File: config.mk
export PLATFORM = asap7
export DESIGN_NAME = hazard_ctrl_mc
export DESIGN_NICKNAME = d
export VERILOG_FILES = /design/src/rtl/hazard_pkg.sv /design/src/rtl/hazard_ctrl_mc_fwd_sel.sv /design/src/rtl/hazard_ctrl_mc.sv
export SDC_FILE = /design/constraint.sdc
export NUM_CORES = 1
export LEC_CHECK = 0
export BUFFER_PORTS_ARGS = -buffer_cell BUFx2_ASAP7_75t_R
export CORE_ASPECT_RATIO = 0.8
export CORE_MARGIN = 1
export CORE_UTILIZATION = 50
export CORNER = TC
export DETAILED_ROUTE_END_ITERATION = 12
export PLACE_DENSITY = 0.77
export RECOVER_POWER = 25
export SYNTH_ARGS = -nofsm -noshare
export SYNTH_HDL_FRONTEND = slang
export SYNTH_SLANG_ARGS = --single-unit
File: constraint.sdc
# times in ps, capacitances in fF
create_clock -name clk -period 938 [get_ports clk]
set_input_delay 93.8 -clock clk [delete_from_list [all_inputs] [get_ports clk]]
set_output_delay 93.8 -clock clk [all_outputs]
set_load 10 [all_outputs]
File: src/rtl/hazard_pkg.sv
//------------------------------------------------------------------------------
// hazard_pkg : shared types and codes for the multi-cycle hazard controller.
// Revision   : 1.0
//------------------------------------------------------------------------------
`default_nettype none

package hazard_pkg;

    typedef enum logic [1:0] {
        RUN      = 2'd0,
        MEM_WAIT = 2'd1,
        MC_WAIT  = 2'd2
    } hz_state_t;

    localparam logic [1:0] FWD_RF  = 2'b00;
    localparam logic [1:0] FWD_WB  = 2'b01;
    localparam logic [1:0] FWD_MEM = 2'b10;

    localparam int RESULT_SRC_LOAD_BIT = 0;

endpackage

`default_nettype wire

File: src/rtl/hazard_ctrl_mc_fwd_sel.sv
//------------------------------------------------------------------------------
// hazard_fwd_sel : E-stage operand forwarding select for one source operand.
// Revision       : 1.0
//------------------------------------------------------------------------------
`default_nettype none

module hazard_fwd_sel
    import hazard_pkg::*;
#(
    parameter int REG_AW = 5
) (
    input  logic [REG_AW-1:0] rs_e,
    input  logic [REG_AW-1:0] rd_m,
    input  logic [REG_AW-1:0] rd_w,
    input  logic              reg_write_m,
    input  logic              reg_write_w,
    output logic [1:0]        fwd_sel
);

    logic w_rs_nonzero;

    assign w_rs_nonzero = (rs_e != '0);

    // The younger M-stage result wins over the W-stage result.
    always_comb begin
        fwd_sel = FWD_RF;
        if (w_rs_nonzero && reg_write_m && (rs_e == rd_m)) begin
            fwd_sel = FWD_MEM;
        end else if (w_rs_nonzero && reg_write_w && (rs_e == rd_w)) begin
            fwd_sel = FWD_WB;
        end
    end

endmodule

`default_nettype wire

File: src/rtl/hazard_ctrl_mc.sv
//------------------------------------------------------------------------------
// hazard_ctrl_mc : pipeline hazard unit with forwarding, load-use, branch flush,
//                  multi-cycle/memory wait handling, watchdog and stall counter.
// Revision       : 1.0
//------------------------------------------------------------------------------
`default_nettype none

module hazard_ctrl_mc
    import hazard_pkg::*;
#(
    parameter int REG_AW  = 5,
    parameter int TIMEOUT = 1024,
    parameter int CNT_W   = 32
) (
    input  logic              clk,
    input  logic              rst,
    input  logic [REG_AW-1:0] rs1_d,
    input  logic [REG_AW-1:0] rs2_d,
    input  logic [REG_AW-1:0] rs1_e,
    input  logic [REG_AW-1:0] rs2_e,
    input  logic [REG_AW-1:0] rd_e,
    input  logic [REG_AW-1:0] rd_m,
    input  logic [REG_AW-1:0] rd_w,
    input  logic              reg_write_m,
    input  logic              reg_write_w,
    input  logic [1:0]        result_src_e,
    input  logic              pc_src_e,
    input  logic              mc_start_e,
    input  logic              mc_done,
    input  logic              dmem_req_m,
    input  logic              dmem_ready,
    output logic              stall_f,
    output logic              stall_d,
    output logic              stall_e,
    output logic              stall_m,
    output logic              flush_d,
    output logic              flush_e,
    output logic              flush_m,
    output logic              flush_w,
    output logic [1:0]        forward_a_e,
    output logic [1:0]        forward_b_e,
    output logic [CNT_W-1:0]  stall_count,
    output logic              timeout_err
);

    localparam int              WC_W    = $clog2(TIMEOUT);
    localparam logic [WC_W-1:0] C_WC_MAX = WC_W'(TIMEOUT - 1);
    localparam logic [WC_W-1:0] C_WC_ERR = WC_W'(TIMEOUT - 2);

    hz_state_t       r_state;
    hz_state_t       w_state_next;
    logic [WC_W-1:0] r_wait_cnt;
    logic [CNT_W-1:0] r_stall_count;
    logic            r_timeout_err;

    logic w_mem_stall;
    logic w_mc_stall;
    logic w_lw_stall;
    logic w_take;
    logic w_stay_wait;
    logic w_unused_src;

    assign w_unused_src = result_src_e[1];

    hazard_fwd_sel #(.REG_AW(REG_AW)) u_fwd_a (
        .rs_e        (rs1_e),
        .rd_m        (rd_m),
        .rd_w        (rd_w),
        .reg_write_m (reg_write_m),
        .reg_write_w (reg_write_w),
        .fwd_sel     (forward_a_e)
    );

    hazard_fwd_sel #(.REG_AW(REG_AW)) u_fwd_b (
        .rs_e        (rs2_e),
        .rd_m        (rd_m),
        .rd_w        (rd_w),
        .reg_write_m (reg_write_m),
        .reg_write_w (reg_write_w),
        .fwd_sel     (forward_b_e)
    );

    assign w_mem_stall = dmem_req_m && !dmem_ready;
    assign w_mc_stall  = mc_start_e && !mc_done && !w_mem_stall;
    assign w_lw_stall  = result_src_e[RESULT_SRC_LOAD_BIT] && (rd_e != '0)
                         && ((rs1_d == rd_e) || (rs2_d == rd_e))
                         && !w_mem_stall && !w_mc_stall;
    // A branch resolved in E only redirects once E actually advances.
    assign w_take      = pc_src_e && !w_mem_stall && !w_mc_stall;

    always_comb begin
        stall_f = 1'b0;
        stall_d = 1'b0;
        stall_e = 1'b0;
        stall_m = 1'b0;
        flush_d = 1'b0;
        flush_e = 1'b0;
        flush_m = 1'b0;
        flush_w = 1'b0;
        if (w_mem_stall) begin
            stall_f = 1'b1;
            stall_d = 1'b1;
            stall_e = 1'b1;
            stall_m = 1'b1;
            flush_w = 1'b1;
        end else if (w_mc_stall) begin
            stall_f = 1'b1;
            stall_d = 1'b1;
            stall_e = 1'b1;
            flush_m = 1'b1;
        end else if (w_take) begin
            flush_d = 1'b1;
            flush_e = 1'b1;
        end else if (w_lw_stall) begin
            stall_f = 1'b1;
            stall_d = 1'b1;
            flush_e = 1'b1;
        end
    end

    always_comb begin
        w_state_next = r_state;
        case (r_state)
            RUN: begin
                if (w_mem_stall) begin
                    w_state_next = MEM_WAIT;
                end else if (w_mc_stall) begin
                    w_state_next = MC_WAIT;
                end
            end
            MEM_WAIT: begin
                if (!w_mem_stall) begin
                    w_state_next = RUN;
                end
            end
            MC_WAIT: begin
                if (w_mem_stall) begin
                    w_state_next = MEM_WAIT;
                end else if (!w_mc_stall) begin
                    w_state_next = RUN;
                end
            end
            default: w_state_next = RUN;
        endcase
    end

    assign w_stay_wait = (w_state_next == r_state) && (r_state != RUN);

    always_ff @(posedge clk or posedge rst) begin
        if (rst) begin
            r_state <= RUN;
        end else begin
            r_state <= w_state_next;
        end
    end

    // Watchdog: error flags when the counter is about to reach TIMEOUT-1.
    always_ff @(posedge clk or posedge rst) begin
        if (rst) begin
            r_wait_cnt    <= '0;
            r_timeout_err <= 1'b0;
        end else begin
            if (w_stay_wait) begin
                if (r_wait_cnt != C_WC_MAX) begin
                    r_wait_cnt <= r_wait_cnt + 1'b1;
                end
                if (r_wait_cnt >= C_WC_ERR) begin
                    r_timeout_err <= 1'b1;
                end
            end else begin
                r_wait_cnt <= '0;
            end
        end
    end

    always_ff @(posedge clk or posedge rst) begin
        if (rst) begin
            r_stall_count <= '0;
        end else if (stall_f && (r_stall_count != {CNT_W{1'b1}})) begin
            r_stall_count <= r_stall_count + 1'b1;
        end
    end

    assign stall_count = r_stall_count;
    assign timeout_err = r_timeout_err;

endmodule

`default_nettype wire

=== Word-level counts from Yosys, hierarchy flattened ===
Cells that the tools add are included.

* Register bits: 45

* Equality and inequality tests: 12
* Reduce and logical (&&, ||, !) cells: 30
* Muxes and demuxes: 26
* Order comparisons: 1
* $add $sub $neg: 2

{| class="wikitable"
|+ Operators with widths
! operator !! count
|-
| adder 32 x 1 -> 32 bit (second input constant) || 1
|-
| != test 32 bit (second input constant) || 1
|-
| == test 5 bit || 6
|-
| two-way mux 10 bit || 2
|-
| logical AND 1 bit || 19
|-
| two-way mux 1 bit || 16
|-
| nonzero test 5 bit || 3
|-
| two-way mux 2 bit || 7
|-
| adder 10 x 1 -> 10 bit (second input constant) || 1
|-
| >= comparator 10 bit (second input constant) || 1
|-
| != test 10 bit (second input constant) || 1
|-
| one-hot mux 2 bit (3 select lines) || 1
|-
| zero test 1 bit || 4
|-
| == test 2 x 1 -> 1 bit (second input constant) || 1
|-
| == test 2 bit || 1
|-
| == test 2 bit (second input constant) || 1
|-
| zero test 2 bit || 1
|-
| != test 2 x 1 -> 1 bit (second input constant) || 1
|-
| AND reduction 2 bit || 1
|-
| nonzero test 2 bit || 1
|-
| logical OR 1 bit || 1
|}

=== Longest topological paths before layout ===
Gate-level depths: netlist of the first run.

* Word-level depth: 11
* Depth in mapped cells: 7
* Depth with buffers taken out: 6

=== By module ===
A second synthesis of the first run with hierarchy kept.

* Cell total of the unflattened synthesis: 271
* Area total of the unflattened synthesis: 40.970 µm²

{| class="wikitable"
|+ By module, submodules not included
! module !! sequential area each (µm²) !! cells each !! area an instance (µm²) !! times used
|-
| hazard_ctrl_mc || 17.059 || 237 || 36.188 || 1
|-
| hazard_fwd_sel || 0.000 || 17 || 2.391 || 2
|}

=== Worst setup path after synthesis of the first run ===
OpenSTA, ideal clock, no wires.

* Kind: input to output
* Start: in rd_e[2]
* End: out stall_f
* Cell stages on the path: 7
* Slack: 468.2 ps
* Required time: 844.2 ps
* Arrival: 376.0 ps
* Path through: XOR2x2 OR5x1 AO21x1 BUFx2 AND2x2 INVx1 BUFx2

* Longest elaborated chain between the ends: 9
* Elaborated cells on any way between the ends: 12
* Those cells by class: 2 x eq/ne; 4 x mux; 6 x reduce/logical

{| class="wikitable"
|+ Ends and longest elaborated chain
! what !! RTL line !! source
|-
| start: declaration || hazard_ctrl_mc.sv:21 || <nowiki>input logic [REG_AW-1:0] rd_e,</nowiki>
|-
| == test 5 bit / nonzero test 5 bit (equally long branches) || hazard_ctrl_mc.sv:86, hazard_ctrl_mc.sv:85 ||
|-
| logical OR 1 bit / logical AND 1 bit (equally long branches) || hazard_ctrl_mc.sv:86, hazard_ctrl_mc.sv:85 ||
|-
| logical AND 1 bit * || hazard_ctrl_mc.sv:86 || <nowiki>&& ((rs1_d == rd_e) || (rs2_d == rd_e))</nowiki>
|-
| logical AND 1 bit * (2 in series) || hazard_ctrl_mc.sv:87 || <nowiki>&& !w_mem_stall && !w_mc_stall;</nowiki>
|-
| two-way mux 1 bit * (4 in series) || n/a ||
|-
| end: declaration || hazard_ctrl_mc.sv:32 || <nowiki>output logic stall_f,</nowiki>
|}

Mark *: on every way between the ends. The rest lies on a longest branch, timed or not.

=== Worst setup path in the final report of the first run ===
* Start: in rd_e[2]
* End: out stall_f

* Longest elaborated chain between the ends: 9
* Elaborated cells on any way between the ends: 12
* Those cells by class: 2 x eq/ne; 4 x mux; 6 x reduce/logical

{| class="wikitable"
|+ Ends and longest elaborated chain
! what !! RTL line !! source
|-
| == test 5 bit / nonzero test 5 bit (equally long branches) || hazard_ctrl_mc.sv:86, hazard_ctrl_mc.sv:85 ||
|-
| logical OR 1 bit / logical AND 1 bit (equally long branches) || hazard_ctrl_mc.sv:86, hazard_ctrl_mc.sv:85 ||
|-
| logical AND 1 bit * || hazard_ctrl_mc.sv:86 ||
|-
| logical AND 1 bit * (2 in series) || hazard_ctrl_mc.sv:87 ||
|-
| two-way mux 1 bit * || hazard_ctrl_mc.sv:114 || <nowiki>end else if (w_lw_stall) begin</nowiki>
|-
| two-way mux 1 bit * || hazard_ctrl_mc.sv:111 || <nowiki>end else if (w_take) begin</nowiki>
|-
| two-way mux 1 bit * || hazard_ctrl_mc.sv:106 || <nowiki>end else if (w_mc_stall) begin</nowiki>
|-
| two-way mux 1 bit * || hazard_ctrl_mc.sv:100 || <nowiki>if (w_mem_stall) begin</nowiki>
|}

Marks and branches as above.

==> impl_metrics.py, run 1 <==
metrics = {
    "die": {
        "start_util_pct": 51.4,
        "num_rows": 31,
        "io-pin-count": 91,
        "core_area_um2": 89.5,
        "die_area_um2": 134,
        "die_w_um": 12.7,
        "die_y_um": 10.6,
    },
    "timing": {
        "finalHoldViolations": 0,
        "fin_crit_ps": 460,
        "worst_pin_slew_ps": 386,
        "rsz0062_at_grt": "no",
        "maxSlewHeadroom_pct": -20.6,
        "max_freq_mhz": 2170,
        "setup_ws_ps": 478,
        "tns_ps": 0,
        "setup-violations-final": 0,
        "maxSlewViolCount": 46,
        "fin_crit_sh_pct": 49.1,
        "skew_ps": 3.49,
    },
    "critical_path": {
        "critPathArrivalTime_ps": 367,
        "ff2ff_setup_slack_ps": 533,
        "cpPeakStageDelay_ps": 65,
        "cp-startpoint": "rd_e[2]",
        "critPathKind": "in -> out",
        "r2r_cells": 5,
        "cp_max_fo": 13,
        "crit_slowest_cell": "AO21x1",
        "r2r_start": "stall_count[1]",
        "path_cells": "BUFx2, XOR2x2, OR5x1, AO21x1, AND2x2, INVx1, BUFx2",
        "startpoint_type": "input pin",
        "worstSetupEndpointType": "primary output",
        "cpMostUsedCell": "BUFx2",
        "cp.required_ps": 844,
    },
    "global_routing": {
        "overflow": 0,
        "grt_max_degree": 46,
        "track_usage_pct": 8.46,
        "grt_pass1_vias": 3369,
        "grt_pass1_wl_mm": 1.52,
    },
    "drt": {
        "wl_um": 931,
        "drc_errors": 0,
        "drt_iter0_drc": 76,
        "vias": 3456,
        "wl_per_cell_um": 1.80,
        "avgViaCountPerCell": 6.70,
        "antenna_left": 0,
        "drt_pass1_iterations": 3,
    },
    "pwr": {
        "max-vdd-ir-drop_v": 0.000851,
        "p_clk_share_pct": 27.2,
        "p_leak_uw": 0.0428,
        "p_comb_share_pct": 36.7,
        "swShare_pct": 39.3,
        "p_per_area_nw_per_um2": 2450,
        "p_sw_uw": 54.1,
        "internal-power_uw": 83.4,
        "seq_power_share_pct": 36.1,
    },
    "finish": {
        "final_nets": 499,
        "nFillCells": 500,
        "antenna_cells": 0,
        "drive_gt1_share_pct": 43.2,
        "area_growth_pct": 22.1,
    },
    "cts": {
        "cts_resized": 0,
        "cts_post_setup_buffers_inserted": 0,
        "h-tree-depth": 2,
        "clkSinkCount": 45,
        "cts_buffers": 5,
        "worstSkewPairLatency_ps": 57,
        "cts-root-buf": "BUFx4",
        "holdBufCountCts": 0,
        "cts.reportedPaths.clkPinSlew_ps": 26,
        "cts_tree": "done",
        "cts_buffer_depth": 2,
    },
    "synthesis": {
        "synthFlopType": "DFFASRHQNx1",
        "synth_cell_types": 35,
        "yosysWarnings": 1,
        "mappedNetlistArea_um2": 46.0,
        "netlist_instances": 325,
        "ys_seq_elements": 45,
        "synthArstFlopShare_pct": 100,
        "avgSynthCellArea_um2": 0.141,
        "ys_seq_area_share_pct": 37.1,
    },
    "placement": {
        "place_congestion": 0.535,
        "port_buffers": 89,
        "place_ws_ps": 476,
        "dpl.hpwl_um": 741,
    },
    "run_status": {
        "violations": "max-slew violations",
        "status": "finished, violations left",
    },
    "hold_path": {
        "min_path_type": "reg -> reg",
        "hold_depth": 1,
        "hp-start": "stall_count[31]",
    },
    "run": {
        "maxCapViolations": 0,
    },
}
## synth_stat cells, types with 5 or more instances
| master | number | area (um^2) |
|---|---|---|
| AND2x2 | 12 | 1.05 |
| AND3x1 | 8 | 0.700 |
| AND4x1 | 9 | 0.919 |
| AO21x1 | 11 | 0.962 |
| AOI211x1 | 5 | 0.875 |
| BUFx2 | 9 | 0.656 |
| DFFASRHQNx1 | 45 | 17.1 |
| INVx1 | 53 | 2.32 |
| NAND2x1 | 8 | 0.700 |
| NOR2x1 | 10 | 0.875 |
| OA211x2 | 23 | 2.68 |
| OA21x2 | 5 | 0.510 |
| OR2x2 | 8 | 0.700 |
| OR3x1 | 25 | 2.19 |
| OR4x1 | 6 | 0.612 |
| OR5x1 | 10 | 1.17 |
| XNOR2x1 | 5 | 0.875 |
| XNOR2x2 | 32 | 5.13 |
| XOR2x2 | 10 | 1.60 |
## power by group through the flow
stage | Clock, uW | Sequential, uW | Combinational (uW)
finish | 37.4 | 49.7 | 50.5
global route | 39.2 | 50.1 | 52.4
CTS | 37.5 | 49.6 | 50.7
detailed placement | 0 | 51.0 | 50.7
global placement | 0 | 50.9 | 50.2
floorplan | 0 | 50.4 | 39.9
## area by class of cell
type / instances / area [um^2] / share of cell area [%]
Multi-Input combinational cell: 214 / 25.5 / 45.4
Sequential cell: 45 / 17.1 / 30.4
Timing Repair Buffer: 89 / 6.49 / 11.6
Inverter: 53 / 2.32 / 4.13
Tie cell: 45 / 1.97 / 3.51
Tap cell: 62 / 1.81 / 3.22
Clock buffer: 7 / 0.889 / 1.58
Clock inverter: 1 / 0.102 / 0.182
## worst max-delay path: cells and delay by family
| family | cells | cell delay [ps] |
|---|---|---|
| buffers and inverters | 3 | 72 |
| AND/OR/NAND/NOR | 2 | 106 |
| XOR/XNOR | 1 | 26 |
| AO/OA/AOI/OAI | 1 | 65 |
## through the flow
step	hold slack (ps)	cells	utilization (%)	cell area, um^2	power [uW]
2_1_floorplan	56.6	369	-	47.9	90.3
3_3_place_gp	58.3	508	61.6	55.2	101
3_5_place_dp	59.5	508	61.6	55.2	102
4_1_cts	58.9	516	62.7	56.1	138
5_1_grt	60.1	516	62.7	56.1	142
6_report	59.0	516	62.7	56.1	138
## flip-flops by register name (all words and copies together), names as in the netlist
signal,count
r_wait_cnt,10
timeout_err,1
stall_count,32
r_state,2
## routing by layer
metal | global-route usage, % | wire length (um)
M2 | 18.8 | 345
M3 | 16.5 | 434
M5 | 2.65 | 41
M7 | 0 | 0
M4 | 3.45 | 108
M6 | 0 | 0
## cells in the final DEF, fill, tap and decap left out, types with 5 or more instances in the layout
cell type	Yosys	final
OA21x2	5	5
OR2x2	8	8
XOR2x2	10	10
AOI211x1	5	5
OA211x2	23	23
DFFASRHQNx1	45	45
NOR2x1	10	10
AND2x2	12	12
XNOR2x1	5	5
NAND2x1	8	8
AO21x1	11	11
OR3x1	25	25
AND3x1	8	8
OR5x1	10	10
TIEHIx1	1	45
XNOR2x2	32	32
AND4x1	9	9
INVx1	53	53
BUFx4	0	5
OR4x1	6	6
BUFx2	9	89
## cell families after synthesis
| kind of cell | after synthesis | share of synthesized area [%] |
|---|---|---|
| buffers and inverters | 65 | 7.30 |
| DFF | 45 | 37.1 |
| and+or+nand+nor | 104 | 21.7 |
| xor gates and xnor gates | 47 | 16.6 |
| AOI/OAI and AO/OA | 63 | 17.3 |
| other | 1 | 0.0952 |
## worst paths after layout
| check | to |
|---|---|
| max in group asynchronous | stall_count[24] |
| hold / removal | stall_count[31] |
| setup reg to reg | stall_count[13] |
| min in group asynchronous | timeout_err |
| hold reg to reg | stall_count[31] |
| setup / recovery | stall_f |
Power figures use the tool's default switching activity.
==> run 2: changes to the inputs <==
ABC_AREA = 1   (was default)
PLACE_DENSITY = 0.75   (was 0.77)
clock period = 427 ps   (was 938 ps; I/O delays follow)
==> impl_metrics.py, run 2 <==
metrics = {
    "drt": {
        "wl_m4_um": 105,
        "drt_iter0_drc": 34,
        "wl_mm": 1.03,
        "vias": 3774,
        "drt_pass1_iterations": 3,
        "antenna_left": 0,
        "wl_m2_um": 374,
        "drc_errors": 0,
        "avgViaCountPerCell": 6.36,
        "dr_wl_m3_um": 501,
        "wl_per_cell_um": 1.73,
    },
    "synthesis": {
        "ys_seq_area_share_pct": 30.4,
        "netlist_instances": 394,
        "synth_top_area_share_pct": 30.4,
        "synthFlopType": "DFFASRHQNx1",
        "synth_cell_types": 32,
        "post-synth-top-area-cell": "DFFASRHQNx1",
        "mappedNetlistArea_um2": 56.1,
        "yosysMostFrequentCell": "OAI21x1",
        "avgSynthCellArea_um2": 0.142,
        "synthTopCellsByArea": "DFFASRHQNx1, OAI21x1, XOR2x2",
        "ys_seq_elements": 45,
        "synthArstFlopShare_pct": 100,
        "synthTopCellsByCount": "OAI21x1, DFFASRHQNx1, INVx1",
        "yosysWarnings": 1,
    },
    "pwr": {
        "p_per_area_nw_per_um2": 4020,
        "max-vdd-ir-drop_v": 0.00169,
        "p_leak_uw": 0.0496,
    },
    "cts": {
        "cts_buffer_depth": 2,
        "cts-root-buf": "BUFx4",
        "h-tree-depth": 2,
        "clkSinkCount": 45,
        "cts_post_setup_buffers_inserted": 0,
        "cts_tree": "done",
        "holdBufCountCts": 0,
        "cts.reportedPaths.clkPinSlew_ps": 28,
        "cts_resized": 0,
        "worstSkewPairLatency_ps": 59,
        "cts_buffers": 5,
    },
    "placement": {
        "dpl.hpwl_um": 826,
        "port_buffers": 89,
        "place_congestion": 0.537,
    },
    "finish": {
        "final_nets": 570,
        "largest_reg_flops": 32,
        "mostFrequentLayoutCells": "BUFx2, OAI21x1, DFFASRHQNx1, TIEHIx1, INVx1",
        "fin_util_pct": 60.7,
        "nFillCells": 593,
        "drive_gt1_share_pct": 37.5,
        "antenna_cells": 0,
        "area_growth_pct": 16.9,
        "final_common_cell": "BUFx2",
    },
    "critical_path": {
        "r2r_cells": 8,
        "r2r_end": "stall_count[12]",
        "worstSetupEndpointType": "flop",
        "cp.required_ps": 464,
        "r2r_start": "stall_count[0]",
        "startpoint_type": "flop",
        "critPathArrivalTime_ps": 404,
        "critPathKind": "reg -> reg",
        "cp_max_fo": 30,
        "ff2ff_setup_slack_ps": 61,
    },
    "timing": {
        "maxSlewViolCount": 46,
        "tns_ps": 0,
        "maxSlewHeadroom_pct": -22.0,
        "setup-violations-final": 0,
        "skew_ps": 4.17,
        "fin_crit_sh_pct": 85.8,
        "finalHoldViolations": 0,
        "worst_pin_slew_ps": 390,
        "max_freq_mhz": 2730,
        "rsz0062_at_grt": "no",
        "fin_crit_ps": 366,
    },
    "run_status": {
        "violations": "max-slew violations",
        "status": "finished, violations left",
    },
    "hold_path": {
        "hold_depth": 3,
        "hp-start": "dmem_req_m",
        "min_path_type": "in -> reg",
        "hold_end": "r_state[1]",
    },
    "die": {
        "io-pin-count": 91,
        "die_y_um": 11.5,
        "num_rows": 34,
        "die_w_um": 13.8,
        "die_area_um2": 159,
        "core_area_um2": 108,
        "start_util_pct": 51.9,
    },
    "global_routing": {
        "grt_max_degree": 46,
        "grt_pass1_vias": 3843,
        "track_usage_pct": 8.28,
        "overflow": 0,
        "grt_pass1_wl_mm": 1.75,
    },
    "run": {
        "maxCapViolations": 0,
    },
}
-- run 2: changes by cell type after synthesis, moves of 8 or more --
cell,change
XNOR2x2,-10
OAI21x1,+74
NOR2x1,+21
NAND2x1,+17
OA211x2,-23
OR3x1,-14
AND4x1,-8
AND2x2,-9
AOI21x1,+9
INVx2,+15
INVx1,-11
XOR2x2,+27
-- run 2: worst max path at each step --
| stage | depth (start not counted) | slack (ps) | startpoint | end |
|---|---|---|---|---|
| final | 8 | 61 | stall_count[0] | stall_count[12] |
| after global routing | 8 | 43 | stall_count[0] | stall_count[12] |
| after CTS | 8 | 64 | stall_count[0] | stall_count[12] |
| after detailed placement | 8 | 70 | stall_count[0] | stall_count[12] |
| after global placement | 8 | 72 | stall_count[0] | stall_count[14] |
| after floorplan | 7 | 115 | mc_done | stall_count[29] |
-- run 2: layout make-up --
type                       count  area, um^2  share of cell area, %
sequential                    45        17.1                   26.0
clock inverter                 2       0.160                  0.245
tie                           45        1.97                   3.00
multi-input combinational    277        34.1                   51.9
clock buffer                   6       0.685                   1.05
tap                           68        1.98                   3.02
inverter                      58        2.90                   4.43
timing repair buffer          92        6.75                   10.3
-- run 2: report_power, final --
part / internal, uW / total, uW / switching, uW / leakage [uW]
Combinational: 37.6 / 102 / 64.7 / 0.0420
Clock: 31.2 / 74.4 / 43.2 / 0.00101
Sequential: 78.4 / 86.9 / 8.50 / 0.00654
Total: 147 / 264 / 116 / 0.0496
-- run 2: worst max-delay path, stage by stage, from the launching register on --
cell         delay, ps
DFFASRHQNx1         83
NOR2x2              33
NAND2x2             27
NOR2x2              18
NAND2x2             28
NOR3x2              24
NAND3x2             23
NAND2x2             64
OAI21x1             33
-- run 2: kinds of logic after synthesis --
logic type,synth area share [%]
buffers and inverters,8.81
flip-flops,30.4
XOR/XNOR,16.9
AO/OA/AOI/OAI,20.2
AND/OR/NAND/NOR,23.6
other,0.0780
-- run 2: stage by stage --
step           hold slack [ps]  power, uW  worst slack [ps]  cell area [um^2]  cells
2_1_floorplan             53.7        175               115              58.0    438
3_3_place_gp              55.5        191              72.0              64.7    585
3_5_place_dp              56.8        192              70.2              64.7    585
4_1_cts                   11.2        265              63.7              65.6    593
5_1_grt                   9.46        273              42.6              65.6    593
6_report                  11.5        264              60.7              65.6    593
-- run 2: layer usage --
layer	vias up	GRT usage, %	share of wire [%]
M7	-	0	0
M6	0	0	0
M5	0	2.52	4.6
M4	54	4.06	10
M3	185	16.7	49
M2	2056	17.2	36
M1	1479	-	-
